[src/rtl/mult_mem_engine.sv]
// Multiply / multiply-accumulate engine that streams results into an external
// memory, plus a back-pressured block reader that replays the last batch.
module mult_mem_engine #(
  parameter int WIDTH    = 32,
  parameter int IN_WIDTH = 16,
  parameter int ADDR_W   = 6,
  parameter int SIGNED   = 0
) (
  input  logic                clk,
  input  logic                rst,
  input  logic                EN_mult,
  input  logic                mode,
  input  logic [ADDR_W:0]     batch_len,
  input  logic                mult_valid,
  input  logic [IN_WIDTH-1:0] mult_input0,
  input  logic [IN_WIDTH-1:0] mult_input1,
  output logic                RDY_mult,
  output logic                EN_writeMem,
  output logic [ADDR_W-1:0]   writeMem_addr,
  output logic [WIDTH-1:0]    writeMem_val,
  output logic                DONE_mult,
  input  logic                EN_blockRead,
  output logic                EN_readMem,
  output logic [ADDR_W-1:0]   readMem_addr,
  input  logic [WIDTH-1:0]    readMem_val,
  output logic                VALID_memVal,
  output logic [WIDTH-1:0]    memVal_data,
  input  logic                memVal_ready,
  output logic                DONE_read,
  output logic                busy
);

  localparam int LW = ADDR_W + 1;
  localparam int PW = 2 * IN_WIDTH;
  localparam logic [LW-1:0] DEPTH_L = LW'(1 << ADDR_W);

  typedef enum logic [1:0] {IDLE, MULT, READ} state_t;
  state_t state, nextState;

  logic [LW-1:0]     lenQ, accCnt, lastLen, rdCnt, xferCnt, effLen;
  logic              modeQ, wrEnQ, doneQ, rdPend;
  logic [ADDR_W-1:0] wrAddrQ;
  logic [WIDTH-1:0]  acc, accNext, prod, wrValQ;
  logic [PW-1:0]     opA, opB, prodFull;
  logic [WIDTH-1:0]  fifo [2];
  logic              wPtr, rPtr;
  logic [1:0]        occ;
  logic [2:0]        pendN;
  logic              rdyInt, accept, issue, pop, lastXfer;

  generate
    if (SIGNED != 0) begin : g_sext
      assign opA = {{IN_WIDTH{mult_input0[IN_WIDTH-1]}}, mult_input0};
      assign opB = {{IN_WIDTH{mult_input1[IN_WIDTH-1]}}, mult_input1};
    end else begin : g_zext
      assign opA = {{IN_WIDTH{1'b0}}, mult_input0};
      assign opB = {{IN_WIDTH{1'b0}}, mult_input1};
    end
  endgenerate

  assign prodFull = opA * opB;

  generate
    if (WIDTH > PW) begin : g_wide
      logic ext;
      assign ext  = (SIGNED != 0) ? prodFull[PW-1] : 1'b0;
      assign prod = {{(WIDTH-PW){ext}}, prodFull};
    end else begin : g_trunc
      assign prod = prodFull[WIDTH-1:0];
    end
  endgenerate

  // Lengths beyond DEPTH are clamped so counters never wrap.
  always_comb begin
    effLen = batch_len;
    if (batch_len == '0 || batch_len > DEPTH_L)
      effLen = DEPTH_L;
  end

  assign accNext  = acc + prod;
  assign rdyInt   = (state == MULT) && (accCnt < lenQ);
  assign accept   = rdyInt && mult_valid;
  assign pop      = (occ != 2'd0) && memVal_ready;
  // A same-cycle pop frees a slot, keeping full throughput without overflow.
  assign pendN    = 3'(occ) + 3'(rdPend) - 3'(pop);
  assign issue    = (state == READ) && (rdCnt < lastLen)
                    && (pendN < 3'd2);
  assign lastXfer = (state == READ) && pop
                    && (xferCnt == lastLen - LW'(1));

  always_comb begin
    nextState = state;
    unique case (state)
      IDLE: begin
        if (EN_mult)
          nextState = MULT;
        else if (EN_blockRead)
          nextState = READ;
      end
      MULT: if (doneQ) nextState = IDLE;
      READ: if (lastXfer) nextState = IDLE;
      default: nextState = IDLE;
    endcase
  end

  always_ff @(posedge clk) begin
    if (!rst) begin
      state   <= IDLE;
      modeQ   <= 1'b0;
      lenQ    <= '0;
      accCnt  <= '0;
      acc     <= '0;
      wrEnQ   <= 1'b0;
      doneQ   <= 1'b0;
      wrAddrQ <= '0;
      wrValQ  <= '0;
      lastLen <= DEPTH_L;
      rdCnt   <= '0;
      xferCnt <= '0;
      rdPend  <= 1'b0;
      wPtr    <= 1'b0;
      rPtr    <= 1'b0;
      occ     <= 2'd0;
    end else begin
      state  <= nextState;
      wrEnQ  <= accept;
      doneQ  <= accept && (accCnt + LW'(1) == lenQ);
      rdPend <= issue;
      if (state == IDLE && EN_mult) begin
        modeQ  <= mode;
        lenQ   <= effLen;
        accCnt <= '0;
        acc    <= '0;
      end
      if (accept) begin
        accCnt  <= accCnt + LW'(1);
        acc     <= accNext;
        wrAddrQ <= accCnt[ADDR_W-1:0];
        wrValQ  <= modeQ ? accNext : prod;
      end
      if (doneQ)
        lastLen <= lenQ;
      if (state == IDLE && !EN_mult && EN_blockRead) begin
        rdCnt   <= '0;
        xferCnt <= '0;
      end
      if (issue)
        rdCnt <= rdCnt + LW'(1);
      if (rdPend) begin
        fifo[wPtr] <= readMem_val;
        wPtr       <= ~wPtr;
      end
      if (pop) begin
        rPtr    <= ~rPtr;
        xferCnt <= xferCnt + LW'(1);
      end
      occ <= occ + 2'(rdPend) - 2'(pop);
    end
  end

  assign busy          = rst && (state != IDLE);
  assign RDY_mult      = rst && rdyInt;
  assign EN_writeMem   = rst && wrEnQ;
  assign writeMem_addr = rst ? wrAddrQ : '0;
  assign writeMem_val  = rst ? wrValQ : '0;
  assign DONE_mult     = rst && doneQ;
  assign EN_readMem    = rst && issue;
  assign readMem_addr  = EN_readMem ? rdCnt[ADDR_W-1:0] : '0;
  assign VALID_memVal  = rst && (occ != 2'd0);
  assign memVal_data   = VALID_memVal ? fifo[rPtr] : '0;
  assign DONE_read     = rst && lastXfer;

endmodule

[config.mk]
export PLATFORM = ihp-sg13g2
export DESIGN_NAME = mult_mem_engine
export DESIGN_NICKNAME = d
export VERILOG_FILES = /design/src/rtl/mult_mem_engine.sv
export SDC_FILE = /design/constraint.sdc
export NUM_CORES = 1
export LEC_CHECK = 0
export BUFFER_PORTS_ARGS = -buffer_cell sg13g2_buf_2
export CORE_UTILIZATION = 50
export DETAILED_ROUTE_END_ITERATION = 6
export GPL_ROUTABILITY_DRIVEN = 0
export PLACE_DENSITY = 0.65
export SLEW_MARGIN = 20
export SYNTH_ARGS = -nofsm -noshare
export SYNTH_HDL_FRONTEND = slang
export SYNTH_SLANG_ARGS = --single-unit
[constraint.sdc]
create_clock -name clk -period 8.6 [get_ports clk]
set_input_delay 1.72 -clock clk [delete_from_list [all_inputs] [get_ports clk]]
set_output_delay 1.72 -clock clk [all_outputs]
set_load 0.05 [all_outputs]
==> results of run 1 <==
## tightest hold or removal path, cell delays in order (launching register included)
cell and delay, ps:
dfrbpq_1 160, nand2_1 40, a22oi_1 50
## cell usage in the layout, fill, tap and decap left out, types with 79 or more instances in the layout
cell and count:
nand3_1 79, tiehi 180, nand2b_1 100, mux2_1 84, or2_1 82, nand2_1 538, inv_1 138, nor2_1 299
buf_1 183, xnor2_1 416, buf_2 160, a21oi_1 234, xor2_1 135, dfrbpq_1 180, and2_1 151, o21ai_1 293
## final cells by class
type / count / area [µm²]
fill: 4775 / 36700
multi-input combinational: 2817 / 28790
sequential: 180 / 8818
timing repair buffer: 343 / 2780
clock buffer: 49 / 2223
tie: 180 / 1306
inverter: 127 / 693.1
clock inverter: 12 / 65.32
## final timing paths
kind,cells past startpoint,slack [ps],startpoint,end
setup / recovery,38,830,mult_input0[2],acc[30]$_SDFFE_PN0P_
hold / removal,2,300,wrAddrQ[2]$_SDFFE_PN0P_,wrAddrQ[2]$_SDFFE_PN0P_
setup reg to reg,36,3240,acc[0]$_SDFFE_PN0P_,acc[30]$_SDFFE_PN0P_
hold reg to reg,2,300,wrAddrQ[2]$_SDFFE_PN0P_,wrAddrQ[2]$_SDFFE_PN0P_
## cells by family after synthesis
logic type	Yosys count
compound gates	697
xor+xnor	551
buf+inv	464
flops	180
mux	84
other cells	1
simple gates	1485
## stage by stage
step / hold WS, ps / setup WS, ps / instances / power, W
final: 297.1 / 829.7 / 3708 / 0.007452
after global routing: 313.2 / 363.3 / 3708 / 0.008084
after CTS: 301.1 / 965.3 / 3708 / 0.007462
after detailed placement: 294.8 / 655.8 / 3647 / 0.006286
after global placement: 284.3 / 877.0 / 3647 / 0.006139
after floorplan: 269.4 / 1968 / 3641 / 0.005545
## cell usage after synthesis (64+ instances only)
library cell	instances
nand2_1	538
xnor2_1	416
nor2_1	299
o21ai_1	293
buf_1	243
a21oi_1	234
dfrbpq_1	180
and2_1	151
xor2_1	135
inv_1	126
nand2b_1	100
mux2_1	84
or2_1	82
nand3_1	79
a22oi_1	76
nor3_1	64
## metal layers
metal,share of wire [%],wire [µm],vias up
Metal2,53,44290,9967
Metal4,3.7,3111,2
Metal5,0.0024,2,-
Metal3,43,35630,575
Metal1,-,-,11770
## power breakdown
group	internal, W	switching (W)	total, W
Combinational	0.00184	0.00311	0.00495
Sequential	0.00130	0.0000539	0.00135
Clock	0.000829	0.000321	0.00115
Total	0.00397	0.00348	0.00745
## sequential cells by signal (all words and copies together) (netlist names), named ones only
signal / count
fifo: 64
acc: 32
wrValQ: 32
accCnt: 7
lastLen: 7
lenQ: 7
rdCnt: 7
xferCnt: 7
wrAddrQ: 6
occ: 2
state: 2
doneQ: 1
modeQ: 1
rPtr: 1
rdPend: 1
wPtr: 1
wrEnQ: 1
==> reports/results.txt, run 1 <==
Total of max-cap violations: 0
Crit path buffers/inverters: 2
Die X: 322.5 µm
Total core area: 81380 µm²
Max Fclk: 0.1287 GHz
CP max-delay cell: a221oi_1
Cells after synthesis: 3462
Synth Cell Area: 41340 µm²
I/O Pins: 161
Share of layout cells above drive strength 1: 6.284%
Final Max Slew Viols: 0
Startpoint types: input port
Status: finished, violations left
Clock sink count: 180
WP data required: 8780 ps
Pin count of the biggest net entering global routing: 17
Synth Warn #: 1
Final antenna-violating net count: 0
# hold bufs at CTS: 0
CTS max path bufs: 3
Final setup TNS: 0 ps
Nets: 3776
GRT Metal2 Usage: 25.66%
RSZ-0062 raised after global routing: no
Clk root buf: buf_16
Routed vias: 22310
First-pass GRT wire length: 132.7 mm
Tapcells: 0
Final Skew: 6.942 ps
Design area: 44670 µm²
Initial Util: 50.80%
Main combinational cell family by area after synthesis: simple AND/OR/NAND/NOR gates
H-tree depth: 5
DRC: 0
Drt pass-1 iters: 5
DRT iter0 DRCs: 1204
Worst slew pin tran: 510.5 ps
Number of synthesized register bits: 180
Simple-gate share of the synthesized area: 29.90%
Grt Metal3 use: 15.92%
Max-fanout violation count: 1
Maximum net fanout on the critical path: 8
CP dominant cell by count: o21ai_1
Rows: 75
Crit share post-route: 90.35%
Number of global-route vias before repair: 21660
Busiest grt layer: Metal2
Mux cell area share after synthesis: 3.687%
Number of port buffers: 160
Total wire length: 83.03 mm
Finished Core Util: 54.90%
PostCTS Resize Cnt: 0
CTS tree: built
Slew headroom: 79.64%
Die height: 322.5 µm
Initial antenna violation count: 0
Total CTS buffers: 49
Post-CTS setup buffers: 0
Syn avg cell area: 11.94 µm²
Worst setup EP type: flop
Area contributors post-synth: dfrbpq_1, xnor2_1, nand2_1
DIE AREA: 104000 µm²
Final hold violations: 0
Maximum vdd drop: 0.01045 V
Clk pin slew, worst setup/hold paths: 20 ps
Post-DP Area: 42380 µm²
Vias per std cell: 6.017
# setup viols final: 0
CP delay by family, top: compound AO/OA/AOI/OAI gates
Leak: 2500 nW
Synth area leader: dfrbpq_1
Compound-gate portion of the synthesized area: 16.70%
Count of different cell masters after synthesis: 38
Global route total overflow: 0
HPWL after DPL: 68.83 mm
Sequential fraction of the synthesis area: 21.33%
Critical path data arrival time: 7950 ps
Area delta synth->final: 8.072%
Antenna diodes: 0
GR Util Metal4: 0.1718%
Gr usage total: 10.21%
Ys flop type: dfrbpq_1
XOR/XNOR Fraction of Synth Area: 19.35%
Final min period: 7770 ps
Critical path class: in -> reg
Drt wl/cell: 22.39 µm
Power per cell area: 166.8 nW/µm²
Worst hold-check path type: reg -> reg
Top cell type's share of synthesized area: 21.33%
Skew-Pair Late Insertion Delay: 300 ps
Slowest stage delay, CP: 440 ps
Failing checks: fanout limit
Note: power is estimated with default switching activity, not from simulation.
==> run 2, diff against run 1 <==
ABC_AREA = 1   (was unset)
PLACE_DENSITY = 0.66   (was 0.65)
==> reports/results.txt, run 2 <==
Area contributors post-synth: dfrbpq_1, nand2_1, xnor2_1
Synth area leader: dfrbpq_1
Share of power burned in registers: 20.6% (+2.4 points)
Metal2 wire length: 36.94 mm (-17%)
Startpoint types: input port
Clock power frac: 12.7% (-2.8 points)
Critical path origin: mult_input0[1]
Rows: 71 (-5.3%)
Vias per std cell: 5.415 (-10%)
DR WL Metal3: 30.55 mm (-14%)
# setup viols final: 0 (unchanged)
Most flop-heavy register: fifo
Most frequent cells in the layout: nand2_1, inv_1, nor2_1
Final hold violations: 0 (unchanged)
Worst r2r src: acc[0]$_SDFFE_PN0P_
Clock sink count: 180 (unchanged)
Failing checks: fanout limit
Final setup TNS: 0 ps (unchanged)
Count of different cell masters after synthesis: 35 (-7.9%)
First-pass GRT wire length: 112.7 mm (-15%)
Slowest stage delay, CP: 230 ps (-210 ps)
Crit share post-route: 70.45% (-20 points)
WP data required: 8850 ps (+70 ps)
Drt pass-1 iters: 4 (-1)
Biggest regs: fifo: 64 flops, acc: 32 flops, wrValQ: 32 flops
Worst slew pin tran: 417.1 ps (-93.37 ps)
Antenna diodes: 0 (unchanged)
Global route total overflow: 0 (unchanged)
Final Skew: 10.40 ps (+3.460 ps)
Number of global-route vias before repair: 19620 (-9.4%)
RSZ-0062 raised after global routing: no
Setup crit end: acc[28]$_SDFFE_PN0P_
Clk root buf: buf_8
Comb pwr share: 66.7% (+0.3 points)
H-tree depth: 5 (unchanged)
Maximum vdd drop: 0.01740 V (+66%)
Power per cell area: 163.0 nW/µm² (-2.3%)
Fillcell total: 4424 (-7.4%)
Routed vias: 19460 (-13%)
CP dominant cell by count: nand2_2
Share of layout cells above drive strength 1: 9.766% (+3.5 points)
Number of synthesized register bits: 180 (unchanged)
Sequential fraction of the synthesis area: 24.06% (+2.7 points)
PostCTS Resize Cnt: 0 (unchanged)
Initial Util: 50.53% (-0.26 points)
Initial antenna violation count: 0 (unchanged)
DIE AREA: 93470 µm² (-10%)
Critical path class: in -> reg
Finished Layout Cells: 3594 (-3.1%)
Post-synth top cells: nand2_1, inv_1, nor2_1, a21oi_1, xnor2_1
Max-fanout violation count: 1 (unchanged)
# hold bufs at CTS: 0 (unchanged)
HP Start: fifo[0][15]$_DFFE_PP_
Most common cell in the netlist: nand2_1
Synth Cell Area: 36650 µm² (-11%)
Switching Share: 44.69% (-2.0 points)
Number of port buffers: 160 (unchanged)
Final antenna-violating net count: 0 (unchanged)
CTS max path bufs: 3 (unchanged)
XOR/XNOR Fraction of Synth Area: 17.59% (-1.8 points)
Die height: 305.7 µm (-5.2%)
Critical path data arrival time: 6310 ps (-1640 ps)
Simple-gate share of the synthesized area: 33.75% (+3.9 points)
Placed cells: 3533 (-3.1%)
Total core area: 72530 µm² (-11%)
Total of max-cap violations: 0 (unchanged)
Highest routed layer: Metal4
CP max-delay cell: buf_1
HPWL after DPL: 58.88 mm (-14%)
Reg2Reg Depth: 37 (+2.8%)
Maximum net fanout on the critical path: 8 (unchanged)
Mux cell area share after synthesis: 0.04951% (-3.6 points)
Final min period: 6059 ps (-1712 ps)
Nets: 3662 (-3.0%)
Max reg flops: 64 (unchanged)
Most common library cell in the layout ignoring fill and taps: nand2_1
Compound-gate portion of the synthesized area: 13.22% (-3.5 points)
Pin count of the biggest net entering global routing: 17 (unchanged)
Worst hold-check path type: reg -> reg
Total wire length: 69.24 mm (-17%)
Reg-to-reg endpoint: acc[28]$_SDFFE_PN0P_
Die X: 305.7 µm (-5.2%)
Top cell type's share of synthesized area: 24.06% (+2.7 points)
Status: finished, violations left
Total CTS buffers: 49 (unchanged)
Drt wl/cell: 19.27 µm (-14%)
DRT iter0 DRCs: 922 (-23%)
Skew-Pair Late Insertion Delay: 380 ps (+80 ps)
Leak: 2172 nW (-13%)
CTS tree: built
Cells after synthesis: 3209 (-7.3%)
Main combinational cell family by area after synthesis: simple AND/OR/NAND/NOR gates
Synth Warn #: 1 (unchanged)
Clk pin slew, worst setup/hold paths: 30 ps (about the same)
Post-CTS setup buffers: 0 (unchanged)
Max Fclk: 0.1651 GHz (+28%)
Min Hold Slack: 284.7 ps (-12.44 ps)
I/O Pins: 161 (unchanged)
P_sw: 0.002916 W (-16%)
Worst reg-to-reg setup slack: 4790 ps (+1550 ps)
Slew headroom: 83.37% (+3.7 points)
DRC: 0 (unchanged)
Ys flop type: dfrbpq_1
Syn avg cell area: 11.42 µm² (-4.3%)
Tapcells: 0 (unchanged)
P_int: 0.003606 W (-9.1%)
Area delta synth->final: 9.228%
Worst setup EP type: flop
Routed wire length on Metal4: 1.750 mm (-44%)
Final Max Slew Viols: 0 (unchanged)
Gr usage total: 9.606% (-0.61 points)
## run 2: cell type report
cell class	instances	area, µm²	area share, %
inverter	388	2126	5.312
sequential	180	8818	22.03
tie	180	1306	3.263
timing repair buffer	309	2533	6.327
clock buffer	49	1504	3.757
multi-input combinational	2476	23680	59.15
clock inverter	12	65.32	0.1632
## run 2: logic make-up (layout without fill, tap and decap cells)
kind of cell,Yosys count,count (layout)
other,1,180
flip-flops,180,180
buffers and inverters,552,758
AND/OR/NAND/NOR,1520,1520
multiplexers,1,1
AO/OA/AOI/OAI,511,511
XOR/XNOR,444,444
## run 2: metrics by stage
step,utilization (%),setup WS [ps],total power (W),cell area (µm²)
final,55.19,2541,0.006524,40030
after global routing,55.19,2011,0.007118,40030
after CTS,55.19,2587,0.006533,40030
after detailed placement,53.03,2181,0.005695,38460
after global placement,53.03,2341,0.005575,38460
after floorplan,-,3043,0.005036,37950
## run 2: critical path, delay by kind of cell
kind	cells	cell delay [ps]
AOI/OAI and AO/OA	6	630
buffers and inverters	3	480
and+or+nand+nor	30	2920
xor gates and xnor gates	4	560
## run 2: how the worst min path moves through the flow
stage                            endpoint  slack [ps]  depth (start not counted)
global route                         flop         280                          1
detailed placement   fifo[0][8]$_DFFE_PP_         280                          2
floorplan                            flop         260                          1
global placement                     flop         270                          1
finish              fifo[0][15]$_DFFE_PP_         280                          2
CTS                                  flop         280                          1
## run 2: power by group through the flow
stage               Combinational, W  Sequential [W]  Clock (W)
global placement             0.00422         0.00135          0
finish                       0.00435         0.00134   0.000831
floorplan                    0.00370         0.00134          0
global route                 0.00489         0.00135   0.000878
CTS                          0.00435         0.00134   0.000837
detailed placement           0.00434         0.00135          0
## run 2: layer usage
metal	vias to the layer above	global-route usage, %
Metal1	10690	-
Metal2	8471	23.18
Metal3	302	15.73
Metal4	0	0.2184
Metal5	-	0
==> run 3, diff against run 2 <==
clock period = 5.6 ns   (was 8.6 ns; I/O delays follow)
==> reports/results.txt, run 3 (synthesized netlist as in run 2, its figures left out) <==
Metal2 wire length: 36.54 mm (-1.1%)
I/O Pins: 161 (unchanged)
Drt wl/cell: 19.01 µm (-1.3%)
Rows: 71 (unchanged)
Most frequent cells in the layout: nand2_1, inv_1, nor2_1
Total of max-cap violations: 0 (unchanged)
Most flop-heavy register: fifo
# hold bufs at CTS: 0 (unchanged)
Tapcells: 0 (unchanged)
Max reg flops: 64 (unchanged)
Routed vias: 19660 (+1.0%)
Hold Crit Depth: 2 (unchanged)
Vias per std cell: 5.408 (-0.12%)
Finished Layout Cells: 3636 (+1.2%)
Worst r2r src: acc[0]$_SDFFE_PN0P_
Clk pin slew, worst setup/hold paths: 30 ps (about the same)
CTS max path bufs: 3 (unchanged)
Critical path origin: mult_input0[1]
WP data required: 5860 ps (-2990 ps)
Pin count of the biggest net entering global routing: 17 (unchanged)
Nets: 3704 (+1.1%)
Status: finished, violations left
Routed wire length on Metal4: 1.777 mm (+1.5%)
Final antenna-violating net count: 0 (unchanged)
Total wire length: 69.11 mm (-0.20%)
Most common library cell in the layout ignoring fill and taps: nand2_1
DR WL Metal3: 30.76 mm (+0.69%)
Final min period: 5215 ps
DRT iter0 DRCs: 808 (-12%)
Final hold violations: 0 (unchanged)
Gr usage total: 9.473% (-0.13 points)
Crit share post-route: 93.13%
Skew-Pair Late Insertion Delay: 380 ps (about the same)
Min Hold Slack: 285.8 ps (+1.190 ps)
Clock sink count: 180 (unchanged)
Clk root buf: buf_8
Final Max Slew Viols: 0 (unchanged)
Area delta synth->final: 10.51%
Failing checks: fanout limit
CTS tree: built
DRC: 0 (unchanged)
Placed cells: 3538 (+0.14%)
Die X: 305.7 µm (unchanged)
Startpoint types: input port
Die height: 305.7 µm (unchanged)
# setup viols final: 0 (unchanged)
Final WS setup: 384.6 ps (-2157 ps)
Critical path data arrival time: 5480 ps (-830 ps)
Total Power: 0.01015 W (+56%)
Worst setup EP type: flop
Biggest regs: fifo: 64 flops, acc: 32 flops, wrValQ: 32 flops
HPWL after DPL: 58.39 mm (-0.84%)
Share of layout cells above drive strength 1: 10.48% (+0.71 points)
Leak: 2147 nW (-1.2%)
Highest routed layer: Metal5
Total core area: 72530 µm² (unchanged)
Initial Util: 50.53% (unchanged)
DIE AREA: 93470 µm² (unchanged)
Pre-CTS WS: 10.92 ps (-2170 ps)
Global route total overflow: 0 (unchanged)
Slowest stage delay, CP: 220 ps (about the same)
Reg2Reg Depth: 38 (+2.7%)
First-pass GRT wire length: 111.7 mm (-0.94%)
Total CTS buffers: 49 (unchanged)
Number of global-route vias before repair: 19560 (-0.27%)
CP max-delay cell: xor2_1
Final Skew: 10.27 ps (-0.1279 ps)
HP Start: fifo[0][25]$_DFFE_PP_
Critical path class: in -> reg
Maximum net fanout on the critical path: 8 (unchanged)
Finished Core Util: 55.84% (+0.65 points)
CP dominant cell by count: xor2_1
Number of port buffers: 160 (unchanged)
Max Fclk: 0.1917 GHz
Initial antenna violation count: 0 (unchanged)
Slew headroom: 84.39% (+1.0 points)
Worst hold-check path type: reg -> reg
Power per cell area: 250.6 nW/µm² (+54%)
Worst slew pin tran: 391.3 ps (-25.78 ps)
Antenna diodes: 0 (unchanged)
Max-fanout violation count: 1 (unchanged)
Drt pass-1 iters: 5 (+1)
H-tree depth: 5 (unchanged)
Maximum vdd drop: 0.01664 V (-4.3%)
==> run 3: cell types whose count changed in the layout (fill, tap and decap cells not counted), moves of 4 or more <==
cell / change
buf_1: +18
buf_2: +13
buf_4: +7
buf_8: +4
==> run 3: power by group <==
group / internal, W / switching, W / total (W)
Combinational: 0.00275 / 0.00407 / 0.00682
Clock: 0.000854 / 0.000413 / 0.00127
Sequential: 0.00200 / 0.0000602 / 0.00206
Total: 0.00560 / 0.00454 / 0.0101
==> run 3: worst paths after layout <==
kind	end	slack, ps
worst max register to register	wrValQ[28]$_SDFFE_PN0P_	1920
worst min register to register	fifo[0][25]$_DFFE_PP_	290
worst max-delay path	wrValQ[28]$_SDFFE_PN0P_	380
worst min-delay path	fifo[0][25]$_DFFE_PP_	290
==> run 3: stage by stage <==
step	area [µm²]	TNS, ps
after global placement	38580	0
after floorplan	37950	0
after detailed placement	38580	0
final	40500	0
after CTS	40150	0
after global routing	40500	-453.6
==> run 3: final cells by class <==
type	instances	area (µm²)
clock buffers	49	1504
clock inverters	12	65.32
fillers	4421	32030
inverters	388	2126
multi-input cells	2476	23700
flip-flops and latches	180	8818
tie cells	180	1306
repair buffers	351	2977
==> run 3: what timing repair did <==
item	4_1_cts	5_1_grt
setup endpoints to repair	0	9
gates resized for setup	0	13
setup buffers	0	37
hold endpoints to repair	0	0
==> run 3: critical path: cells and delay by family <==
kind | cells | cell delay [ps]
xor+xnor | 12 | 2040
compound gates | 7 | 840
buf+inv | 2 | 230
simple gates | 16 | 1230
==> run 3: layer usage <==
metal,vias up,track usage (%)
Metal5,-,0
Metal4,8,0.1274
Metal3,317,15.77
Metal2,8567,22.63
Metal1,10770,-
